`src/rtl/arb_pkg.sv`:
```
// Shared definitions for the round-robin arbiter: state encoding and
// requester/index sizing.
package arb_pkg;
    localparam int ARB_N = 8;
    localparam int IDX_W = 3;

    typedef enum logic {
        IDLE  = 1'b0,
        GRANT = 1'b1
    } arb_state_e;
endpackage

```
`src/rtl/round_robin_arbiter_8_if.sv`:
```
// Request/grant bundle between requesters (master) and the arbiter (slave).
interface round_robin_arbiter_8_if;
    import arb_pkg::*;

    logic [ARB_N-1:0] req;
    logic             done;
    logic [ARB_N-1:0] grant;
    logic [IDX_W-1:0] grant_idx;
    logic             grant_valid;
    logic             timeout;

    modport master (
        output req, done,
        input  grant, grant_idx, grant_valid, timeout
    );

    modport slave (
        input  req, done,
        output grant, grant_idx, grant_valid, timeout
    );
endinterface

```
`src/rtl/rr_priority_encoder.sv`:
```
// Stateless round-robin pick: first set request scanning upward from ptr,
// wrapping from the top requester back to 0.
module rr_priority_encoder
    import arb_pkg::*;
(
    input  logic [ARB_N-1:0] req,
    input  logic [IDX_W-1:0] ptr,
    output logic [ARB_N-1:0] onehot,
    output logic [IDX_W-1:0] idx,
    output logic             any
);
    logic [IDX_W-1:0] pos;

    always_comb begin
        pos = '0;
        idx = '0;
        any = 1'b0;
        for (int i = 0; i < ARB_N; i++) begin
            // 3-bit add wraps 7 -> 0 for free
            pos = ptr + i[IDX_W-1:0];
            if (!any && req[pos]) begin
                any = 1'b1;
                idx = pos;
            end
        end
        onehot = any ? (ARB_N'(1) << idx) : '0;
    end
endmodule

```
`src/rtl/round_robin_arbiter_8.sv`:
```
// Round-robin arbiter for 8 requesters with per-owner hold limit and a
// mandatory idle cycle between owners.
module round_robin_arbiter_8
    import arb_pkg::*;
#(
    parameter int size     = 8,
    parameter int HOLD_MAX = 15
) (
    input  logic                    clk,
    input  logic                    rst,
    round_robin_arbiter_8_if.slave  bus
);
    arb_state_e       state_q;
    logic [IDX_W-1:0] ptr_q;
    logic [7:0]       hold_cnt_q;
    logic [7:0]       hold_cnt_d;
    logic [size-1:0]  grant_q;
    logic [IDX_W-1:0] idx_q;
    logic             valid_q;
    logic             timeout_q;

    logic [ARB_N-1:0] pick_onehot;
    logic [IDX_W-1:0] pick_idx;
    logic             pick_any;
    logic             owner_req;
    logic             hold_hit;
    logic             release_now;

    rr_priority_encoder u_pick (
        .req    (bus.req),
        .ptr    (ptr_q),
        .onehot (pick_onehot),
        .idx    (pick_idx),
        .any    (pick_any)
    );

    assign owner_req   = bus.req[idx_q];
    assign hold_hit    = (hold_cnt_q == 8'(HOLD_MAX - 1));
    assign release_now = bus.done || !owner_req || hold_hit;
    assign hold_cnt_d  = hold_cnt_q + 8'd1;

    always_ff @(posedge clk or posedge rst) begin
        if (rst) begin
            state_q    <= IDLE;
            ptr_q      <= '0;
            hold_cnt_q <= '0;
            grant_q    <= '0;
            idx_q      <= '0;
            valid_q    <= 1'b0;
            timeout_q  <= 1'b0;
        end else begin
            timeout_q <= 1'b0;
            case (state_q)
                IDLE: begin
                    if (pick_any) begin
                        state_q    <= GRANT;
                        grant_q    <= pick_onehot;
                        idx_q      <= pick_idx;
                        valid_q    <= 1'b1;
                        hold_cnt_q <= '0;
                    end
                end
                GRANT: begin
                    if (release_now) begin
                        state_q    <= IDLE;
                        grant_q    <= '0;
                        idx_q      <= '0;
                        valid_q    <= 1'b0;
                        hold_cnt_q <= '0;
                        ptr_q      <= idx_q + 3'd1;
                        // only a pure hold-limit release counts as a timeout
                        timeout_q  <= hold_hit && !bus.done && owner_req;
                    end else begin
                        hold_cnt_q <= hold_cnt_d;
                    end
                end
                default: state_q <= IDLE;
            endcase
        end
    end

    assign bus.grant       = grant_q;
    assign bus.grant_idx   = idx_q;
    assign bus.grant_valid = valid_q;
    assign bus.timeout     = timeout_q;
endmodule

```
`src/flat_wrapper.sv`:
```
// flat-port wrapper written by rule: the top's interface ports become plain ports
module round_robin_arbiter_8_flat import arb_pkg::*;
#(
    parameter int size     = 8,
    parameter int HOLD_MAX = 15
)
  (clk, rst, bus_req, bus_done, bus_grant, bus_grant_idx, bus_grant_valid, bus_timeout);
  round_robin_arbiter_8_if bus_i ();
  input  logic clk;
  input  logic rst;
  input wire logic [$bits(bus_i.req)-1:0] bus_req;
  input wire logic [$bits(bus_i.done)-1:0] bus_done;
  output wire logic [$bits(bus_i.grant)-1:0] bus_grant;
  output wire logic [$bits(bus_i.grant_idx)-1:0] bus_grant_idx;
  output wire logic [$bits(bus_i.grant_valid)-1:0] bus_grant_valid;
  output wire logic [$bits(bus_i.timeout)-1:0] bus_timeout;
  assign bus_i.req = bus_req;
  assign bus_i.done = bus_done;
  assign bus_grant = bus_i.grant;
  assign bus_grant_idx = bus_i.grant_idx;
  assign bus_grant_valid = bus_i.grant_valid;
  assign bus_timeout = bus_i.timeout;
  round_robin_arbiter_8 #(.size(size), .HOLD_MAX(HOLD_MAX)) u_core (.clk(clk), .rst(rst), .bus(bus_i));
endmodule
```
`config.mk`:
```
export PLATFORM = asap7
export DESIGN_NAME = round_robin_arbiter_8_flat
export DESIGN_NICKNAME = d
export VERILOG_FILES = /design/src/rtl/arb_pkg.sv /design/src/rtl/round_robin_arbiter_8_if.sv /design/src/rtl/rr_priority_encoder.sv /design/src/rtl/round_robin_arbiter_8.sv /design/src/flat_wrapper.sv
export SDC_FILE = /design/constraint.sdc
export NUM_CORES = 1
export LEC_CHECK = 0
export BUFFER_PORTS_ARGS = -buffer_cell BUFx2_ASAP7_75t_R
export CAP_MARGIN = 30
export CORE_UTILIZATION = 54
export CORNER = BC
export DETAILED_ROUTE_END_ITERATION = 10
export HOLD_SLACK_MARGIN = 8.0
export MAX_ROUTING_LAYER = M5
export PLACE_DENSITY_LB_ADDON = 0.12
export REMOVE_ABC_BUFFERS = 1
export SLEW_MARGIN = 25
export SYNTH_ARGS = -nofsm -noshare
export SYNTH_HDL_FRONTEND = slang
export SYNTH_SLANG_ARGS = --single-unit
export TNS_END_PERCENT = 20
```
`constraint.sdc`:
```
# times in ps, capacitances in fF
create_clock -name clk -period 260 [get_ports clk]
set_clock_uncertainty 20 [all_clocks]
set_input_delay 26 -clock clk [delete_from_list [all_inputs] [get_ports clk]]
set_output_delay 26 -clock clk [all_outputs]
set_load 1 [all_outputs]
```
-- After elaboration in Yosys (flattened, before gate mapping)
Cells that the tools add are included.
- memories: 0
- memory bits (writable): 0
- memory bits (read-only): 0
- register bits: 25
- bits in latches: 0
- bits of input ports: 11
- bitwise gates (word level): 1
- div/mod/pow operators: 0
- reductions and logical operators: 22
- shifts and indexed selects: 1
- multiplexer cells: 51
- multiply operators: 0
- add/subtract/negate cells: 9
- eq/ne operators: 3
- $lt $le $gt $ge: 9
- operator list (operator ; number):
    3-bit by 4-bit < comparator with 1-bit output (second input constant) ; 9
    8-bit two-way mux ; 4
    8-bit case mux with 2 select lines ; 2
    3-bit two-way mux ; 10
    1-bit binary-select mux with 3-bit select ; 9
    1-bit two-way mux ; 23
    3-bit adder (second input constant) ; 4
    1-bit logical AND ; 9
    1-bit zero test ; 9
    8-bit by 1-bit adder with 8-bit output (second input constant) ; 1
    8-bit by 4-bit equality test with 1-bit output (second input constant) ; 1
    1-bit by 3-bit << shifter with 8-bit output (first input constant) ; 1
    3-bit by 1-bit adder with 3-bit output (second input constant) ; 2
    3-bit by 2-bit adder with 3-bit output (second input constant) ; 2
    3-bit case mux with 2 select lines ; 1
    1-bit case mux with 2 select lines ; 2
    2-bit AND reduction ; 2
    1-bit logical OR ; 2
    2-bit by 1-bit inequality test with 1-bit output (second input constant) ; 1
    2-bit inequality test (second input constant) ; 1
    1-bit NOT ; 1

-- Depth between registers and ports, before layout
Gate-level depths: netlist of run 1.
- depth after elaboration: 27
- depth in mapped cells: 10
- mapped depth without buffers: 8

-- Modules after synthesis
A second synthesis of run 1 with hierarchy kept.
- cells, all modules: 286
- area, all modules: 35.969 sq um
- modules (own cells, without submodules) (module ; instances ; cells an instance ; area each (sq um)):
    round_robin_arbiter_8 ; 1 ; 133 ; 19.260
    rr_priority_encoder ; 1 ; 153 ; 16.709

-- Worst setup path after synthesis of run 1
No wires, ideal clock.
- path type: register to register
- from: register u_core.ptr_q[1]
- to: register u_core.hold_cnt_q[7]
- path buffers: 2
- stages on the path, launching flop included: 11
- clock period less this slack: 300.6 ps
- path slack: -40.6 ps
- data arrival time: 265.7 ps
- cell sequence: DFFASRHQNx1 BUFx12f NAND2x2 XNOR2x2 OR3x2 AND4x2 AND4x2 NOR2x2 NOR2x2 BUFx6f AO32x1
- longest elaborated chain between the ends: 25
- elaborated cells between the ends (all ways): 46
- those cells by class: 7 x add/sub; 1 x eq/ne; 24 x mux; 14 x reduce/logical
- RTL lines (element ; line ; source):
    from (decl) ; round_robin_arbiter_8.sv:14 ; logic [IDX_W-1:0] ptr_q;
    from (signal assigned) ; round_robin_arbiter_8.sv:70 ; ptr_q <= idx_q + 3'd1;
    branches (longest 23 deep; another with 3-bit by 1-bit adder with 3-bit output) ; - ;
    1-bit two-way mux * ; rr_priority_encoder.sv:21 ; if (!any && req[pos]) begin
    2-bit by 1-bit inequality test with 1-bit output (no line) * ; - ;
    to (signal assigned) ; round_robin_arbiter_8.sv:74 ; hold_cnt_q <= hold_cnt_d;
    to (decl) ; round_robin_arbiter_8.sv:15 ; logic [7:0] hold_cnt_q;
Mark *: on every way between the ends. The select of a mux whose other input is x is not followed.
A chain may end at the register's enable or synchronous reset.

-- Worst setup path in the final report of run 1
- from: register u_core.ptr_q[1]
- to: register u_core.grant_q[6], in the netlist u_core.bus.grant[6]
- longest elaborated chain between the ends: 27
- elaborated cells between the ends (all ways): 58
- those cells by class: 7 x add/sub; 1 x eq/ne; 1 x shift; 34 x mux; 15 x reduce/logical
- RTL lines (element ; line ; source):
    branches (longest 27 deep; another with 3-bit by 1-bit adder with 3-bit output) ; - ;
    to (signal assigned) ; round_robin_arbiter_8.sv:57 ; grant_q <= pick_onehot;
    to (decl) ; round_robin_arbiter_8.sv:17 ; logic [size-1:0] grant_q;
Several ways; the timed one is not identified. The select of a mux whose other input is x is not followed.

==> results of run 1 <==
-- final cells by class --
type / instances / area (sq um)
sequential: 25 / 9.477
tap: 54 / 1.575
tie: 25 / 1.094
inverter: 33 / 1.458
fill: 291 / 14.08
timing repair buffer: 85 / 7.582
multi-input combinational: 173 / 19.55
clock buffer: 4 / 0.2916
-- per-layer routing --
| layer | part of all wire, % | track usage [%] |
|---|---|---|
| M7 | 0 | - |
| M6 | 0 | - |
| M5 | 1.9 | 1.191 |
| M4 | 10 | 1.688 |
| M3 | 49 | 19.06 |
| M2 | 39 | 24.47 |
-- power groups by stage --
stage	Sequential, uW	Combinational [uW]	Clock [uW]
floorplan	258	850	0
global placement	211	1280	0
detailed placement	211	1290	0
CTS	210	1330	63.4
global route	212	1390	66.3
finish	210	1340	63.3
-- metrics by stage --
stage	setup TNS (ps)	std cells
6_report	-710.3	399
5_1_grt	-820.3	399
4_1_cts	-678.5	399
3_5_place_dp	-734.5	389
3_3_place_gp	-651.7	389
2_1_floorplan	-2204	255
-- flip-flops by register name, indices dropped and copies added, names as in the netlist --
name,count
u_core.bus.timeout,1
u_core.hold_cnt_q,8
u_core.ptr_q,3
u_core.bus.grant_idx,3
u_core.bus.grant_valid,1
u_core.bus.grant,8
u_core.state_q,1
-- critical path, stage by stage (launching register included) --
cell	delay, ps
DFFASRHQNx1	53
BUFx4	32
NOR2x2	12
AND3x1	15
AOI211x1	16
AND4x1	35
BUFx6f	19
AND5x1	29
AOI211x1	13
NOR3x1	20
AO32x1	21
-- timing repair --
item,in CTS,in global routing
endpoints found under the setup margin,20,20
hold buffers,3,0
gates resized for setup,6,0
gates cloned,3,0
endpoints found under the hold margin,26,0
pin swaps,9,2
-- logic make-up after synthesis --
family	after synthesis	share of synthesized area (%)
and+or+nand+nor	98	31.44
AOI/OAI and AO/OA	66	26.13
buffers and inverters	42	7.825
DFF	25	30.27
xor gates and xnor gates	8	4.192
other	1	0.1397
-- cell usage in the layout, fill, tap and decap left out, types with 11 or more instances in the layout --
cell	instances
BUFx3	49
OA211x2	21
INVx1	32
TIEHIx1	25
AND2x2	14
BUFx2	30
OR3x1	14
NAND2x1	18
AND3x1	11
DFFASRHQNx1	25
-- worst paths after layout --
path | from | endpoint | cells past startpoint
worst min register to register | u_core.bus.grant[5] | u_core.bus.grant[5] | 2
worst max register to register | u_core.ptr_q[1] | u_core.bus.grant[6] | 10
min in group clk | bus_done | u_core.bus.timeout | 6
max in group asynchronous | rst | u_core.hold_cnt_q[3] | 3
worst min-delay path | rst | u_core.bus.grant[6] | 3
worst max-delay path | u_core.ptr_q[1] | u_core.bus.grant[6] | 10
==> results.toml, run 1 <==
[detailed_routing]
drt-wirelength-per-cell_microns = 1.732
via_per_inst = 6.950
ant_nets = 0
drt_pass1_iterations = 3
drt-m2-wl_microns = 269
drt_iter0_markers = 40
wl_m3_microns = 337
drt-total-wl_microns = 691
num_vias = 2773
drc = 0
m4_length_microns = 71

[synthesis]
syn_area_sq_um = 31.30
yosysTopAreaCellShare_pct = 30.27
synth_common_cells = "32 x INVx1, 25 x DFFASRHQNx1, 21 x OA211x2"
ys_top_cells_by_area = "DFFASRHQNx1 30%, OA211x2 7.8%, NAND2x1 5.3%"
yosysSeqAreaShare_pct = 30.27
ys.flop_type = "DFFASRHQNx1"
avgSynthCellArea_sq_um = 0.1304
synthMostInstantiatedCell = "INVx1"
ys_warn_count = 1
netlist_instances = 240
async_flop_share_pct = 100.0
ys_types = 39
yosysTopAreaCell = "DFFASRHQNx1"
ys_seq_elements = 25

[power_and_ir_drop]
clkPwrFrac_pct = 3.9
ir_drop_mv = 8.797
combPwrFrac_pct = 83.1
internal-power_uw = 889.0
p_switching_uw = 725.8
swShare_pct = 44.95
powerDensity_nw_per_um2 = 39360
leakage_uw = 0.02308
seq_power_share_pct = 13.0
total_power_uw = 1615

[place]
place_congestion = 0.6490
port_buffers = 23
dp_hpwl_microns = 548.6
post-place-ws_ps = -41.48
dpl_cell_area_sq_um = 39.95

[grt]
grt_pass1_wl_microns = 1121
grt_pass1_vias = 2465
overflow = 0
track_usage_pct = 12.50
grt_max_degree = 26

[timing]
hold_viol = 0
fin_ws_ps = -42.10
fmax_mhz = 3310
finalSetupViolations = 20
slew_violations = 0
period_minus_slack_ps = 302.1
slew_headroom_pct = 50.66
worst_pin_slew_ps = 157.9
final.period_utilization_pct = 116.2
grt_setup_unrepaired = "true"
hold_ws_ps = 12.45

[setup_path]
required_ps = 264
crit_arrival_ps = 306
path_class = "reg2reg"
cp-end-kind = "flip-flop"
start_kind = "flip-flop"
cp_max_fo = 13
r2r_slack_ps = -42

[clocking]
cts-buffers-inserted = 3
ctsHtreeMaxLevel = 1
cts.sinks = 25
cts_tree = "built"
cts.clk_slew.worst_paths_ps = 30
insertion_delay_ps = 37
cts-root-buf = "BUFx2"
clockBufferDepth = 2
postCtsSetupBuffers = 0

[status]
violations = "negative setup slack"
outcome = "finished with violations"

[layout]
final_area_sq_um = 41.03
n_antenna_cell = 0
areaGrowthSynthToFinish_pct = 31.07
drive_above_1_share_pct = 45.22
finish.utilization_pct = 74.44
nets = 357

[die]
die_x_microns = 9.613
ios = 24
rows = 27
coreArea_sq_um = 55.11
initial_core_util_pct = 56.80
die-area_sq_um = 92.41
die_h_microns = 9.613

[worst_hold_path]
hold_class = "in2async"

[run]
cap_viol_max_count = 0
Note: power is estimated with default switching activity, not from simulation.
==> run 2: changes to the inputs <==
--- a/config.mk
+++ b/config.mk
@@ -12,8 +12,7 @@
 export DETAILED_ROUTE_END_ITERATION = 10
 export HOLD_SLACK_MARGIN = 8.0
 export MAX_ROUTING_LAYER = M5
-export PLACE_DENSITY_LB_ADDON = 0.12
-export REMOVE_ABC_BUFFERS = 1
+export PLACE_DENSITY_LB_ADDON = 0.05
 export SLEW_MARGIN = 25
 export SYNTH_ARGS = -nofsm -noshare
 export SYNTH_HDL_FRONTEND = slang
==> run 2 against run 1 <==
Effect of this change:
- the run still ends with negative setup slack unresolved
- setup slack got worse by 1.4 ps
- final area rose by 0.50%
- combinational power barely moved
- critical endpoint is now u_core.bus.grant[3]
- critical path type unchanged
- die area stayed put
- non-clock buffer count grew 1
==> results.toml, run 2 (synthesis gave the netlist of run 1 again) <==
[clocking]
clockBufferDepth = 2
cts-root-buf = "BUFx2"
cts.clk_slew.worst_paths_ps = 31
cts-buffers-inserted = 3
insertion_delay_ps = 37
ctsHtreeMaxLevel = 1
cts_tree = "built"
cts.sinks = 25

[grt]
grt_pass1_vias = 2407
grt_max_degree = 26
grt_pass1_wl_microns = 1112
overflow = 0
track_usage_pct = 12.30

[detailed_routing]
drt-total-wl_microns = 687
ant_nets = 0
drt_iter0_markers = 24
drt-wirelength-per-cell_microns = 1.718
drc = 0
via_per_inst = 6.803
drt_pass1_iterations = 4
num_vias = 2721

[setup_path]
crit_arrival_ps = 307
cpMostUsedCell = "BUFx6f"
crit_path_top_delay_cell = "DFFASRHQNx1"
worstReg2RegEnd = "u_core.bus.grant[3]"
rr_startpoint = "u_core.ptr_q[1]"
rr_worst_depth = 10
required_ps = 264
start_kind = "flip-flop"
r2r_slack_ps = -44
critical_path.max_stage_delay_ps = 57
path_class = "reg2reg"
crit_chain = "BUFx6f, BUFx6f, NAND2x1, OA211x2, OR3x2, AND4x2, AND5x1, AO22x2, OR3x1, AO32x1"
cp-end-kind = "flip-flop"
cp_max_fo = 6

[timing]
period_minus_slack_ps = 303.5
fin_ws_ps = -43.50
slew_violations = 0
hold_viol = 0
finalSetupViolations = 20
grt_setup_unrepaired = "true"
fin_setup_tns_ps = -751.5
fmax_mhz = 3295
final.period_utilization_pct = 116.7
slew_headroom_pct = 51.18
worst_pin_slew_ps = 156.2

[power_and_ir_drop]
internal-power_uw = 909.8
seq_power_share_pct = 12.9
combPwrFrac_pct = 81.8
p_switching_uw = 722.2
ir_drop_mv = 8.365
clkPwrFrac_pct = 5.2
swShare_pct = 44.25
powerDensity_nw_per_um2 = 39580
leakage_uw = 0.02327

[die]
die-area_sq_um = 92.41
rows = 27
die_x_microns = 9.613
die_h_microns = 9.613
initial_core_util_pct = 56.80
ios = 24
coreArea_sq_um = 55.11

[place]
dp_hpwl_microns = 548.3
post-place-ws_ps = -36.48
port_buffers = 23
place_congestion = 0.6218
placed_cells = 388

[run]
cap_viol_max_count = 0

[status]
outcome = "finished with violations"
violations = "negative setup slack"

[layout]
nFillCells = 324
nets = 358
layout_commonest_cell = "BUFx3"
drive_above_1_share_pct = 45.09
areaGrowthSynthToFinish_pct = 31.72
layout_common_cells = "50 x BUFx3, 32 x INVx1, 29 x BUFx2, 25 x DFFASRHQNx1, 25 x TIEHIx1"
final_cells = 400
n_antenna_cell = 0

[worst_hold_path]
hold_class = "in2async"
-- run 2: area by class of cell --
| type | count | area, sq um | area share [%] |
|---|---|---|---|
| clock buffers | 4 | 0.4520 | 1.096 |
| well taps | 54 | 1.575 | 3.819 |
| multi-input cells | 173 | 19.45 | 47.17 |
| repair buffers | 86 | 7.727 | 18.74 |
| inverters | 33 | 1.458 | 3.536 |
| tie cells | 25 | 1.094 | 2.652 |
| flip-flops and latches | 25 | 9.477 | 22.98 |
-- run 2: routing by layer --
| layer | GRT usage, % | wire [microns] | vias to the layer above |
|---|---|---|---|
| M1 | - | - | 1057 |
| M2 | 24.59 | 266 | 1465 |
| M3 | 17.83 | 322 | 184 |
| M4 | 2.007 | 85 | 15 |
| M5 | 1.429 | 14 | 0 |
| M6 | - | 0 | 0 |
| M7 | - | 0 | - |
-- run 2: how the worst max path moves through the flow --
| stage | from | endpoint | slack, ps |
|---|---|---|---|
| 6_report | u_core.ptr_q[1] | u_core.bus.grant[3] | -44 |
| 5_1_grt | u_core.ptr_q[1] | u_core.bus.grant[3] | -48 |
| 4_1_cts | u_core.ptr_q[1] | u_core.bus.grant[3] | -38 |
| 3_5_place_dp | u_core.ptr_q[1] | u_core.bus.grant[7] | -36 |
| 3_3_place_gp | u_core.ptr_q[1] | u_core.bus.grant[6] | -34 |
| 2_1_floorplan | u_core.ptr_q[1] | u_core.hold_cnt_q[7] | -41 |
-- run 2: critical path, delay by kind of cell (launching register included) --
family                 cells  cell delay, ps
AOI/OAI and AO/OA          3              64
and+or+nand+nor            5             110
DFF                        1              57
buffers and inverters      2              35
-- run 2: power by group through the flow --
stage	Clock, uW	Sequential, uW	Combinational (uW)
global route	89.5	214	1380
global placement	0	211	1260
floorplan	0	216	941
finish	85.2	211	1340
CTS	85.9	211	1320
detailed placement	0	212	1270
-- run 2: what timing repair did --
item                                    4_1_cts  5_1_grt
endpoints found under the setup margin       20       20
pin swaps                                    22        0
gates resized for setup                      11        0
cloned                                        2        1
hold buffers                                  3        0
setup buffers                                 2        0
endpoints found under the hold margin        26        0
-- run 2: through the flow --
stage | instance area, sq um | power, uW | util (%) | hold slack, ps
floorplan | 32.35 | 1157 | - | 20.77
global placement | 39.86 | 1476 | 72.33 | 26.15
detailed placement | 39.86 | 1484 | 72.33 | 26.26
CTS | 41.14 | 1618 | 74.66 | 15.05
global route | 41.23 | 1688 | 74.81 | 17.12
finish | 41.23 | 1632 | 74.81 | 14.15
